===== config.mk =====
export PLATFORM = asap7
export DESIGN_NAME = alu_sequencer
export DESIGN_NICKNAME = d
export VERILOG_FILES = /design/src/rtl/alu_sequencer.sv
export SDC_FILE = /design/constraint.sdc
export NUM_CORES = 1
export LEC_CHECK = 0
export BUFFER_PORTS_ARGS = -buffer_cell BUFx4_ASAP7_75t_R
export CAP_MARGIN = 20
export CORE_MARGIN = 1
export CORE_UTILIZATION = 30
export CORNER = BC
export CTS_CLUSTER_DIAMETER = 50
export DETAILED_ROUTE_END_ITERATION = 10
export GPL_TIMING_DRIVEN = 0
export SYNTH_ARGS = -nofsm -noshare
export SYNTH_HDL_FRONTEND = slang
export SYNTH_SLANG_ARGS = --single-unit

===== constraint.sdc =====
# times in ps, capacitances in fF
create_clock -name clk -period 350 [get_ports clk]
set_clock_uncertainty 5 [all_clocks]
set_input_delay 87.5 -clock clk [delete_from_list [all_inputs] [get_ports clk]]
set_output_delay 87.5 -clock clk [all_outputs]
set_load 2 [all_outputs]

===== src/rtl/alu_sequencer.sv =====
// Multi-cycle controller that sits between the control unit and the 32-bit ALU.
// It latches the operands, waits a latency that depends on the opcode, then captures the 64-bit result.
module alu_sequencer #(
  parameter int unsigned LAT_SIMPLE = 1,
  parameter int unsigned LAT_MUL    = 4,
  parameter int unsigned LAT_DIV    = 8
) (
  input  logic        clk,
  input  logic        clr,
  input  logic        start,
  input  logic [4:0]  op_code,
  input  logic [31:0] in_A,
  input  logic [31:0] in_B,
  output logic [31:0] alu_A,
  output logic [31:0] alu_B,
  output logic [4:0]  alu_op,
  input  logic [63:0] alu_out,
  output logic        busy,
  output logic        done,
  output logic [31:0] z_lo,
  output logic [31:0] z_hi,
  output logic        illegal_op,
  output logic        div_zero
);

  typedef enum logic [1:0] {
    IDLE = 2'd0,
    EXEC = 2'd1,
    DONE = 2'd2
  } state_t;

  localparam logic [4:0] OP_MUL = 5'd12;
  localparam logic [4:0] OP_DIV = 5'd13;

  // Counter preload is latency-1: the capture happens on the edge where cnt is already zero.
  localparam logic [7:0] CNT_SIMPLE = 8'(LAT_SIMPLE - 1);
  localparam logic [7:0] CNT_MUL    = 8'(LAT_MUL - 1);
  localparam logic [7:0] CNT_DIV    = 8'(LAT_DIV - 1);

  state_t     state;
  logic [7:0] cnt;
  logic [7:0] cnt_load;
  logic       op_bad;
  logic       op_divz;

  always_comb begin
    cnt_load = CNT_SIMPLE;
    if (op_code == OP_MUL) cnt_load = CNT_MUL;
    else if (op_code == OP_DIV) cnt_load = CNT_DIV;
  end

  assign op_bad  = (op_code == 5'd0) || (op_code > OP_DIV);
  assign op_divz = (op_code == OP_DIV) && (in_B == 32'd0);

  // Single state machine; busy and done are registered alongside the state they decode.
  always_ff @(posedge clk or posedge clr) begin
    if (clr) begin
      state      <= IDLE;
      cnt        <= 8'd0;
      alu_A      <= 32'd0;
      alu_B      <= 32'd0;
      alu_op     <= 5'd0;
      busy       <= 1'b0;
      done       <= 1'b0;
      z_lo       <= 32'd0;
      z_hi       <= 32'd0;
      illegal_op <= 1'b0;
      div_zero   <= 1'b0;
    end else begin
      case (state)
        IDLE: begin
          busy   <= 1'b0;
          done   <= 1'b0;
          alu_op <= 5'd0;
          if (start) begin
            // Rejected requests skip EXEC entirely and leave operands and Z untouched.
            if (op_bad) begin
              illegal_op <= 1'b1;
              div_zero   <= 1'b0;
              busy       <= 1'b1;
              done       <= 1'b1;
              state      <= DONE;
            end else if (op_divz) begin
              illegal_op <= 1'b0;
              div_zero   <= 1'b1;
              busy       <= 1'b1;
              done       <= 1'b1;
              state      <= DONE;
            end else begin
              alu_A      <= in_A;
              alu_B      <= in_B;
              alu_op     <= op_code;
              illegal_op <= 1'b0;
              div_zero   <= 1'b0;
              cnt        <= cnt_load;
              busy       <= 1'b1;
              state      <= EXEC;
            end
          end
        end
        EXEC: begin
          busy <= 1'b1;
          if (cnt != 8'd0) begin
            cnt <= cnt - 8'd1;
          end else begin
            z_hi   <= alu_out[63:32];
            z_lo   <= alu_out[31:0];
            alu_op <= 5'd0;
            done   <= 1'b1;
            state  <= DONE;
          end
        end
        DONE: begin
          busy  <= 1'b0;
          done  <= 1'b0;
          state <= IDLE;
        end
        default: begin
          busy   <= 1'b0;
          done   <= 1'b0;
          alu_op <= 5'd0;
          state  <= IDLE;
        end
      endcase
    end
  end

endmodule


===== asap7_excerpts/config.mk =====
# Excerpt of asap7/config.mk
# A value set with ?= is a default, which the design's own settings replace.
export DONT_USE_CELLS          = *x1p*_ASAP7* *xp*_ASAP7*
export DONT_USE_CELLS          += SDF* ICG*
export PLACE_DENSITY ?= 0.60
export MIN_ROUTING_LAYER       ?= M2
export MIN_CLK_ROUTING_LAYER   ?= M4
export MAX_ROUTING_LAYER       ?= M7

===== asap7_excerpts/tech.lef =====
# Excerpt of asap7/lef/asap7_tech_1x_201209.lef
LAYER M1
  TYPE ROUTING ;
  DIRECTION VERTICAL ;
  PITCH 0.036 ;
  WIDTH 0.018 ;
END M1
LAYER M2
  TYPE ROUTING ;
  DIRECTION HORIZONTAL ;
  WIDTH 0.018 ;
  PITCH 0.045 0.036 ;
END M2
LAYER M3
  TYPE ROUTING ;
  DIRECTION VERTICAL ;
  PITCH 0.036 ;
  WIDTH 0.018 ;
END M3
LAYER M4
  TYPE ROUTING ;
  DIRECTION HORIZONTAL ;
  PITCH 0.048 ;
  WIDTH 0.024 ;
END M4
LAYER M5
  TYPE ROUTING ;
  DIRECTION VERTICAL ;
  PITCH 0.048 ;
  WIDTH 0.024 ;
END M5
LAYER M6
  TYPE ROUTING ;
  DIRECTION HORIZONTAL ;
  PITCH 0.064 ;
  WIDTH 0.032 ;
END M6
LAYER M7
  TYPE ROUTING ;
  DIRECTION VERTICAL ;
  PITCH 0.064 ;
  WIDTH 0.032 ;
  TYPE ROUTING ;
  DIRECTION VERTICAL ;
END M7
# Excerpt of asap7/lef/asap7sc7p5t_28_R_1x_220121a.lef
SITE asap7sc7p5t
  CLASS CORE ;
  SIZE 0.054 BY 0.270 ;
END asap7sc7p5t

===== asap7_excerpts/setRC.tcl =====
# Excerpt of asap7/setRC.tcl
# Resistance in kohm and capacitance in fF, per um of wire. Final timing uses extracted values instead.
set_layer_rc -layer M2 -resistance 4.62311E-02 -capacitance 1.84542E-01
set_layer_rc -layer M3 -resistance 3.63251E-02 -capacitance 1.53955E-01
set_layer_rc -layer M4 -resistance 2.03083E-02 -capacitance 1.89434E-01
set_layer_rc -layer M5 -resistance 1.93005E-02 -capacitance 1.71593E-01
set_layer_rc -layer M6 -resistance 1.18619E-02 -capacitance 1.76146E-01
set_layer_rc -layer M7 -resistance 1.25311E-02 -capacitance 1.47030E-01
set_wire_rc -signal -resistance 3.23151E-02 -capacitance 1.73323E-01
set_wire_rc -clock -resistance 5.13971E-02 -capacitance 1.44549E-01

===== asap7_excerpts/cells.lib =====
/* Parts of the Liberty data used for synthesis and timing (excerpt, values as in the source).
   Cells: for some kinds of gate, the type with the most total area after synthesis of the first
   run. Some cells of the worst setup path after synthesis of the first run are included. Some of
   that path's arcs have their delay table, with only the index points near the path's slews and
   loads. All files have the units and conditions of the first. Everything else is left out. */
/* asap7/lib/NLDM/asap7sc7p5t_AO_RVT_FF_nldm_211120.lib.gz */
library (asap7sc7p5t_AO_RVT_FF_nldm_211120) {
  delay_model : table_lookup;
  capacitive_load_unit (1,ff);
  leakage_power_unit : "1pW";
  time_unit : "1ps";
  voltage_unit : "1V";
  nom_temperature : 0;
  nom_voltage : 0.77;
  operating_conditions (PVT_0P77V_0C) {
    process : 1;
    temperature : 0;
    voltage : 0.77;
  }
  cell (AO21x1_ASAP7_75t_R) {
    area : 0.08748;
    leakage_power () {
      value : 82.0151;
    }
    pin (Y) {
      direction : output;
      function : "(A1 * A2) + (B)";
    }
    pin (A1) {
      direction : input;
      capacitance : 0.620008;
    }
    pin (A2) {
      direction : input;
      capacitance : 0.634173;
    }
    pin (B) {
      direction : input;
      capacitance : 0.634463;
    }
  }
}
/* asap7/lib/NLDM/asap7sc7p5t_INVBUF_RVT_FF_nldm_220122.lib.gz */
library (asap7sc7p5t_INVBUF_RVT_FF_nldm_211120) {
  lu_table_template (delay_template_7x7_x1) {
    variable_1 : input_net_transition;
    variable_2 : total_output_net_capacitance;
  }
  cell (BUFx2_ASAP7_75t_R) {
    area : 0.0729;
    leakage_power () {
      value : 86.9786;
    }
    pin (Y) {
      direction : output;
      function : "A";
    }
    pin (A) {
      direction : input;
      capacitance : 0.577042;
    }
  }
  cell (BUFx6f_ASAP7_75t_R) {
    area : 0.1458;
    pin (Y) {
      direction : output;
      function : "A";
      timing () {
        related_pin : "A";
        timing_sense : positive_unate;
        timing_type : combinational;
        cell_rise (delay_template_7x7_x1) {
          index_1 ("20, 40");
          index_2 ("2.88, 5.76, 11.52, 23.04");
          values ( \
            "15.2904, 17.0001, 19.9247, 25.3504", \
            "18.7636, 20.5212, 23.5191, 28.9429" \
          );
        }
        cell_fall (delay_template_7x7_x1) {
          index_1 ("5, 10, 20");
          index_2 ("5.76, 11.52, 23.04");
          values ( \
            "13.293, 16.0337, 20.8956", \
            "14.9841, 17.745, 22.5971", \
            "18.0847, 20.795, 25.6444" \
          );
        }
      }
    }
    pin (A) {
      direction : input;
      capacitance : 1.33316;
    }
  }
  cell (INVx1_ASAP7_75t_R) {
    area : 0.04374;
    leakage_power () {
      value : 32.6162;
    }
    pin (Y) {
      direction : output;
      function : "!A";
    }
    pin (A) {
      direction : input;
      capacitance : 0.683716;
    }
  }
}
/* asap7/lib/NLDM/asap7sc7p5t_OA_RVT_FF_nldm_211120.lib.gz */
library (asap7sc7p5t_OA_RVT_FF_nldm_211120) {
  lu_table_template (delay_template_7x7_x1) {
    variable_1 : input_net_transition;
    variable_2 : total_output_net_capacitance;
  }
  cell (OA21x2_ASAP7_75t_R) {
    area : 0.10206;
    leakage_power () {
      value : 118.393;
    }
    pin (Y) {
      direction : output;
      function : "(A1 * B) + (A2 * B)";
      timing () {
        related_pin : "A2";
        timing_sense : positive_unate;
        timing_type : combinational;
        cell_rise (delay_template_7x7_x1) {
          index_1 ("10, 20");
          index_2 ("1.44, 2.88");
          values ( \
            "16.5926, 19.1316", \
            "19.3188, 21.8512" \
          );
        }
        cell_fall (delay_template_7x7_x1) {
          index_1 ("5, 10, 20, 40");
          index_2 ("1.44, 2.88");
          values ( \
            "16.8908, 19.3758", \
            "18.2879, 20.7219", \
            "21.2878, 23.7336", \
            "25.9783, 28.526" \
          );
        }
      }
    }
    pin (A1) {
      direction : input;
      capacitance : 0.618357;
    }
    pin (A2) {
      direction : input;
      capacitance : 0.64849;
    }
    pin (B) {
      direction : input;
      capacitance : 0.636321;
    }
  }
}
/* asap7/lib/NLDM/asap7sc7p5t_SIMPLE_RVT_FF_nldm_211120.lib.gz */
library (asap7sc7p5t_SIMPLE_RVT_FF_nldm_250407) {
  lu_table_template (delay_template_7x7) {
    variable_1 : input_net_transition;
    variable_2 : total_output_net_capacitance;
  }
  cell (NAND2x2_ASAP7_75t_R) {
    area : 0.1458;
    pin (Y) {
      direction : output;
      function : "(!A) + (!B)";
      timing () {
        related_pin : "B";
        timing_sense : negative_unate;
        timing_type : combinational;
        cell_rise (delay_template_7x7) {
          index_1 ("5, 10");
          index_2 ("5.76, 11.52, 23.04");
          values ( \
            "12.4331, 20.1678, 35.4578", \
            "14.0515, 21.8378, 37.182" \
          );
        }
      }
    }
    pin (A) {
      direction : input;
      capacitance : 2.09909;
    }
    pin (B) {
      direction : input;
      capacitance : 2.22176;
    }
  }
  cell (OR4x1_ASAP7_75t_R) {
    area : 0.10206;
    pin (Y) {
      direction : output;
      function : "(A) + (B) + (C) + (D)";
      timing () {
        related_pin : "D";
        timing_sense : positive_unate;
        timing_type : combinational;
        cell_fall (delay_template_7x7) {
          index_1 ("5, 10, 20");
          index_2 ("0.72, 1.44, 2.88");
          values ( \
            "25.4774, 28.3551, 33.0621", \
            "26.2724, 29.148, 33.85", \
            "27.7786, 30.6621, 35.3639" \
          );
        }
      }
    }
    pin (A) {
      direction : input;
      capacitance : 0.65693;
    }
    pin (B) {
      direction : input;
      capacitance : 0.613645;
    }
    pin (C) {
      direction : input;
      capacitance : 0.612334;
    }
    pin (D) {
      direction : input;
      capacitance : 0.630443;
    }
  }
  cell (OR5x1_ASAP7_75t_R) {
    area : 0.11664;
    pin (Y) {
      direction : output;
      function : "(A) + (B) + (C) + (D) + (E)";
      timing () {
        related_pin : "E";
        timing_sense : positive_unate;
        timing_type : combinational;
        cell_fall (delay_template_7x7) {
          index_1 ("5, 10");
          index_2 ("0.72, 1.44, 2.88");
          values ( \
            "31.5083, 34.6834, 39.835", \
            "32.3439, 35.5111, 40.6736" \
          );
        }
      }
    }
    pin (A) {
      direction : input;
      capacitance : 0.56734;
    }
    pin (B) {
      direction : input;
      capacitance : 0.522478;
    }
    pin (C) {
      direction : input;
      capacitance : 0.520474;
    }
    pin (D) {
      direction : input;
      capacitance : 0.52088;
    }
    pin (E) {
      direction : input;
      capacitance : 0.561649;
    }
  }
}
/* asap7/lib/NLDM/asap7sc7p5t_SEQ_RVT_FF_nldm_220123.lib */
library (asap7sc7p5t_SEQ_RVT_FF_nldm_220123) {
  cell (DFFASRHQNx1_ASAP7_75t_R) {
    area : 0.37908;
    leakage_power () {
      value : 190.671;
    }
    pin (QN) {
      direction : output;
      function : "IQN";
    }
    pin (CLK) {
      direction : input;
      capacitance : 0.503152;
    }
    pin (D) {
      direction : input;
      capacitance : 0.623429;
    }
    pin (RESETN) {
      direction : input;
      capacitance : 0.802909;
    }
    pin (SETN) {
      direction : input;
      capacitance : 1.16446;
    }
    ff (IQN,IQNN) {
      clear : "!SETN";
      clocked_on : "CLK";
      next_state : "!D";
      preset : "!RESETN";
    }
  }
}

== The excerpt's cells in the synthesized netlist of the first run ==
{| class="wikitable"
|+ Instances and area
! cell !! number !! total area (sq um)
|-
| DFFASRHQNx1 || 146 || 55.346
|-
| OA21x2 || 135 || 13.778
|-
| AO21x1 || 134 || 11.722
|-
| INVx1 || 144 || 6.299
|-
| BUFx2 || 35 || 2.552
|-
| BUFx6f || 11 || 1.604
|-
| OR4x1 || 14 || 1.429
|-
| OR5x1 || 6 || 0.700
|-
| NAND2x2 || 1 || 0.146
|-
| types not in the excerpt (18) || 52 || 5.599
|-
| all cells || 678 || 99.173
|}

== Cell delays on the worst setup path before layout of the first run ==
No wires, ideal clock.

* Path type: input -> register
* Input arrival: 87.5 ps

{| class="wikitable"
|+ Arc by arc
! cell !! timing arc !! transitions !! input transition (ps) !! fanout !! output load (fF) !! cell delay (ps) !! arrival at the output (ps)
|-
| OR4x1 || D -> Y || fall -> fall || 0.0 || 1 || 0.56 || 24.0 || 111.5
|-
| OR5x1 || E -> Y || fall -> fall || 9.1 || 1 || 0.63 || 31.8 || 143.3
|-
| OR4x1 || D -> Y || fall -> fall || 10.8 || 2 || 1.29 || 28.7 || 172.0
|-
| OA21x2 || A2 -> Y || fall -> fall || 12.9 || 1 || 1.33 || 19.0 || 191.0
|-
| BUFx6f || A -> Y || fall -> fall || 7.9 || 7 || 6.43 || 14.6 || 205.6
|-
| NAND2x2 || B -> Y || fall -> rise || 8.9 || 10 || 10.59 || 20.2 || 225.8
|-
| BUFx6f || A -> Y || rise -> rise || 37.5 || 10 || 6.48 || 20.5 || 246.3
|-
| OA21x2 || A2 -> Y || rise -> rise || 10.8 || 1 || 0.62 || 15.4 || 261.6
|}

* Arrival time: 261.6 ps
* Data required time: 330.4 ps
* Slack: 68.7 ps

==> summary.txt, run 1 <==
vias per inst = 6.28
DR iter-0 viols = 172
RR Startpoint = cnt[2]
CTS H-tree depth = 4
Core ar. = 328 sq um
area growth from synthesis to layout = 44.5%
Syn. warnings = 1
Post CTS Setup Buffer Count = 0
DR WL M3 = 1.16 mm
CTS tree = done
routed vias = 7922
Root Driver = BUFx4
Post-DP Area = 138 sq um
Place WS = 30.2 ps
routed wl M4 = 418 um
Initial Util = 0.302
CTS Buffer Depth = 2
Mapped Cells = 678
M4 usage = 0.0528
Tightest Pin Transition = 113 ps
Max Cap Violations = 0
RSZ-0062 raised after global routing = false
die width = 20.2 um
DRC = 0
M2 wire length = 1.06 mm
Worst Setup Start Kind = flop
Critical Path AT = 308 ps
M3 track utilization from global routing = 0.142
vias in the first global route = 7501
P_leak = 71.1 nW
Tcrit/Tclk final = 0.762
Final Setup Violations = 0
clk slew on worst S/H paths = 11 ps
Max Freq = 3750 MHz
routed wire length = 2.74 mm
GR peak layer = M2
CP endpoint kind = flop
Wirelength per Cell = 2.17 um
gr usage total = 0.0820
post-synthesis sequential area ratio = 0.558
setup_tns = 0 ps
GP Congestion = 0.553
Setup CP Type = flop to flop
Ant. Diodes = 0
die area = 407 sq um
Detail Placement HPWL = 2.12 mm
PostCTS Resize Cnt = 0
# hold bufs at CTS = 0
Clock Sinks = 146
post-layout minimum cycle time = 267 ps
Synth Register Bits = 146
PnR worst setup slack = 83.4 ps
Synth cell types = 27
placed insts = 1230
share of post-route cells with drive strength above 1 = 0.444
Die Span Y = 20.2 um
crit-path max FO = 8
Final Core Density = 0.437
worst-case reg-to-reg path depth = 8
Overflow after GRT = 0
GRT M2 Usage = 0.187
# fillers = 1708
I/O pins = 273
mapped cell area = 99.2 sq um
Hold Fails Final Rpt = 0
final slew viol count = 0
PortBufs = 271
clock buffer count from CTS = 17
clock latency on the worst-skew pair = 63 ps
R2R setup slack = 83 ps
pin count of the biggest net entering global routing = 58
Detail Route Antenna Nets = 0
Pre-Repair DR Iteration Count = 4
global-route wire length before repair = 4.18 mm
row count = 67
worst min-delay path category = flop to flop
Mean Syn Cell Area = 0.146 sq um
fin nets = 1251
critical path required time = 392 ps
status = complete, no violations
Finished Layout Cells = 1262
critical path endpoint = cnt[5]
P per Cell Area = 27500 mW/mm^2
Critical Path Source = cnt[2]
max_slew headroom = 0.647
Critical R2R Capture = cnt[5]
Worst VDD drop = 0.00575 V
post-route cell area = 143 sq um
area by class of cell:
class | instances | area, sq um | share of cell area
Timing Repair Buffer | 273 | 28.3 | 0.198
Clock buffer | 27 | 5.09 | 0.0355
Tap cell | 134 | 3.91 | 0.0273
Inverter | 144 | 6.33 | 0.0442
Buffer | 46 | 4.16 | 0.0290
Tie cell | 147 | 6.43 | 0.0449
Multi-Input combinational cell | 340 | 33.3 | 0.232
Sequential cell | 146 | 55.3 | 0.386
Clock inverter | 5 | 0.437 | 0.00305
layout by cell type, fill, tap and decap left out, types with 6 or more instances in the layout:
master	count
BUFx10	16
DFFASRHQNx1	146
BUFx6f	11
OR5x1	6
OR4x1	14
TIEHIx1	146
NAND2x1	6
OA21x2	135
BUFx2	37
INVx1	143
BUFx4	272
AO21x1	134
AND2x2	7
report_power, final:
group	internal [mW]	switching (mW)	total (mW)
Sequential	1.10	0.108	1.21
Clock	0.406	0.253	0.659
Combinational	1.17	0.897	2.07
Total	2.68	1.26	3.94
stage by stage:
step	hold WS, ps	total power, mW
4_1_cts	32.3	3.97
5_1_grt	32.8	4.08
6_report	32.4	3.94
3_5_place_dp	32.1	3.30
3_3_place_gp	30.9	3.29
2_1_floorplan	29.9	2.57
cells by family (layout without fill, tap and decap cells):
kind of cell | count (synthesis) | count (layout) | share of synthesized area
AO/OA/AOI/OAI | 291 | 291 | 0.284
buffers and inverters | 190 | 495 | 0.105
flip-flops | 146 | 146 | 0.558
other | 2 | 147 | 0.000882
AND/OR/NAND/NOR | 49 | 49 | 0.0512
worst min-delay path by stage:
stage                  from        to  depth (start not counted)
finish               cnt[7]    cnt[7]                          1
global route        in_A[8]  alu_A[8]                          2
CTS                  cnt[7]    cnt[7]                          1
detailed placement   cnt[7]    cnt[7]                          1
global placement     cnt[7]    cnt[7]                          1
floorplan            cnt[7]    cnt[7]                          1
state kept, by name, summed over array words and instances (netlist names):
name	count
state	2
alu_B	32
alu_A	32
div_zero	1
busy	1
cnt	8
alu_op	4
z_hi	32
z_lo	32
illegal_op	1
done	1
cell usage after synthesis:
master / n / area share
AND2x2: 7 / 0.0062
TIEHIx1: 1 / 0.00044
NOR2x1: 2 / 0.0018
INVx1: 144 / 0.064
AOI22x1: 2 / 0.0029
AND2x4: 1 / 0.0015
OA211x2: 2 / 0.0024
OR5x1: 6 / 0.0071
BUFx6f: 11 / 0.016
OA21x2: 135 / 0.14
AND3x1: 4 / 0.0035
NOR3x1: 1 / 0.0016
AO21x2: 2 / 0.0021
DFFASRHQNx1: 146 / 0.56
NAND2x2: 1 / 0.0015
AND5x2: 1 / 0.0029
OR3x1: 5 / 0.0044
NAND2x1: 6 / 0.0053
OAI21x1: 5 / 0.0059
AND4x1: 1 / 0.0010
AOI21x1: 4 / 0.0047
AO32x1: 5 / 0.0059
OR4x1: 14 / 0.014
TIELOx1: 1 / 0.00044
AO21x1: 134 / 0.12
AOI211x1: 2 / 0.0035
BUFx2: 35 / 0.026
worst max-delay path, stage by stage, from the launching register on:
cell,delay [ps]
DFFASRHQNx1,55
AND5x2,39
AOI211x1,37
OR4x1,35
OA21x2,20
BUFx6f,15
AND2x4,14
BUFx6f,14
AOI22x1,11
per-layer routing:
layer | part of all wire | vias to the layer above
M5 | 0.040 | 0
M4 | 0.15 | 111
M1 | - | 2948
M2 | 0.39 | 4305
M7 | 0 | -
M3 | 0.42 | 558
M6 | 0 | 0
Note: power is estimated with default switching activity, not from simulation.
==> run 2, diff against run 1 <==
clock period = 265 ps   (was 350 ps; I/O delays follow)
==> run 2 against run 1 <==
Against the previous run:
- clock power is 32% higher
- via count hardly changed
- worst hold slack worse by 19 ps
- critical endpoint unchanged
- largest power group unchanged
- highest routed layer is now M6
==> summary.txt, run 2 (same netlist as run 1, synthesis figures left out) <==
Hold Fails Final Rpt = 0 (unchanged)
CTS Buffer Depth = 2 (unchanged)
highest-count cells in the layout ignoring fill and taps = BUFx4, DFFASRHQNx1, TIEHIx1, INVx1, OA21x2
row count = 67 (unchanged)
Worst Setup Start Kind = flop
CP Cell Sequence = AND5x2, AOI211x1, OR4x1, OA21x2, BUFx6f, AND2x4, BUFx6f, AOI22x1
Detail Placement HPWL = 2.12 mm (unchanged)
Root Driver = BUFx4
pin count of the biggest net entering global routing = 58 (unchanged)
area growth from synthesis to layout = 44.8%
CTS tree = done
Clock Sinks = 146 (unchanged)
Max Cap Violations = 0 (unchanged)
PortBufs = 271 (unchanged)
fin nets = 1255 (+0.32%)
max_slew headroom = 0.650 (+0.00353)
CP endpoint kind = flop
Core ar. = 328 sq um (unchanged)
CP delay by family, top = simple AND/OR/NAND/NOR gates
clk slew on worst S/H paths = 13 ps (about the same)
commonest non-fill, non-tap cell in the layout = BUFx4
Worst VDD drop = 0.00760 V (+32%)
Final Setup Violations = 0 (unchanged)
Reg power frac = 0.306 (about the same)
RSZ-0062 raised after global routing = false
clock latency on the worst-skew pair = 63 ps (about the same)
most used cell, CP = BUFx6f
clock buffer count from CTS = 17 (unchanged)
multi-input logic area = 33.3 sq um (unchanged)
die area = 407 sq um (unchanged)
Critical Path AT = 304 ps (-5 ps)
routed vias = 7918 (-0.050%)
P_leak = 71.5 nW (+0.55%)
CP max stage cell = DFFASRHQNx1
# fillers = 1712 (+0.23%)
Die Span Y = 20.2 um (unchanged)
DR iter-0 viols = 165 (-4.1%)
Crit path largest cell delay = 57 ps (about the same)
CTS H-tree depth = 4 (unchanged)
Detail Route Antenna Nets = 0 (unchanged)
combinational share of power = 0.527 (+0.002)
Wirelength per Cell = 2.17 um (-0.32%)
placed insts = 1230 (unchanged)
Hold Slack = 13.5 ps (-18.9 ps)
Pre-Repair DR Iteration Count = 4 (unchanged)
Setup CP Type = flop to flop
DRC = 0 (unchanged)
vias in the first global route = 7501 (unchanged)
clock power share = 0.167 (about the same)
Overflow after GRT = 0 (unchanged)
critical path required time = 307 ps (-85 ps)
gr usage total = 0.0820 (unchanged)
vias per inst = 6.25 (-0.37%)
Ant. Diodes = 0 (unchanged)
post-layout minimum cycle time = 262 ps (-4.79 ps)
GP Congestion = 0.553 (unchanged)
Tcrit/Tclk final = 0.988 (+0.226)
setup_tns = 0 ps (unchanged)
Max Freq = 3820 MHz (+1.8%)
I/O pins = 273 (unchanged)
sw power = 1.67 mW (+32%)
Int Pwr = 3.55 mW (+33%)
Initial Util = 0.302 (unchanged)
share of post-route cells with drive strength above 1 = 0.446 (+0.00196)
Sw Share = 0.319 (about the same)
Finished Layout Cells = 1266 (+0.32%)
worst min-delay path category = input port to async pin
Tightest Pin Transition = 112 ps (-1.13 ps)
routed wire length = 2.74 mm (unchanged)
crit-path max FO = 8 (unchanged)
P per Cell Area = 36300 mW/mm^2 (+32%)
FF/Latch Area = 55.3 sq um (unchanged)
final slew viol count = 0 (unchanged)
status = complete, no violations
global-route wire length before repair = 4.18 mm (unchanged)
CP Buf/Inv Count = 2 (unchanged)
die width = 20.2 um (unchanged)
run 2: cell count changes in the layout (fill, tap and decap cells not counted):
cell and change:
BUFx3 +4
run 2: path summary, 6_finish.rpt:
path                          from        to  slack (ps)  depth (start not counted)
max in group asynchronous      clr  z_lo[28]         160                          3
hold / removal                 clr  z_lo[20]          14                          2
setup / recovery            cnt[0]    cnt[5]           3                          8
hold reg to reg             cnt[7]    cnt[7]          32                          1
min in group clk           in_A[7]  alu_A[7]          16                          2
setup reg to reg            cnt[0]    cnt[5]           3                          8
run 2: power by group through the flow:
stage	clock, mW	sequential [mW]	combinational (mW)
floorplan	0	1.61	1.78
global placement	0	1.62	2.73
detailed placement	0	1.62	2.74
CTS	0.886	1.60	2.75
global route	0.913	1.61	2.87
finish	0.871	1.60	2.75
run 2: timing repair:
action,in CTS,in global routing
gates resized for setup,0,0
hold buffers,0,0
endpoints found under the setup margin,0,8
setup buffers,0,4
hold endpoints to repair,0,0
run 2: layout make-up:
cell class                 count  share of cell area
sequential                   146               0.385
inverter                     144              0.0441
clock buffer                  27              0.0354
tap                          134              0.0272
clock inverter                 5             0.00305
tie                          147              0.0448
multi-input combinational    340               0.232
buffer                        46              0.0289
timing repair buffer         277               0.199
run 2: worst reg2reg max path: stages (launching register included):
cell	delay (ps)
DFFASRHQNx1	57
AND5x2	36
AOI211x1	34
OR4x1	36
OA21x2	20
BUFx6f	15
AND2x4	15
BUFx6f	14
AOI22x1	13
run 2: metrics by stage:
| stage | power (mW) | instance area (sq um) | setup WS, ps | util |
|---|---|---|---|---|
| 3_5_place_dp | 4.36 | 138 | -33.5 | 0.420 |
| 6_report | 5.22 | 144 | 3.17 | 0.438 |
| 2_1_floorplan | 3.39 | 106 | 4.96 | - |
| 3_3_place_gp | 4.35 | 137 | -32.9 | 0.418 |
| 5_1_grt | 5.40 | 144 | 1.84 | 0.438 |
| 4_1_cts | 5.24 | 143 | 3.02 | 0.437 |
run 2: layer usage:
layer	up-vias	wire length, um	global-route usage
M1	2956	-	-
M2	4271	1050	0.187
M3	574	1160	0.142
M4	115	417	0.0528
M5	2	110	0.0265
M6	0	4	0
M7	-	0	0
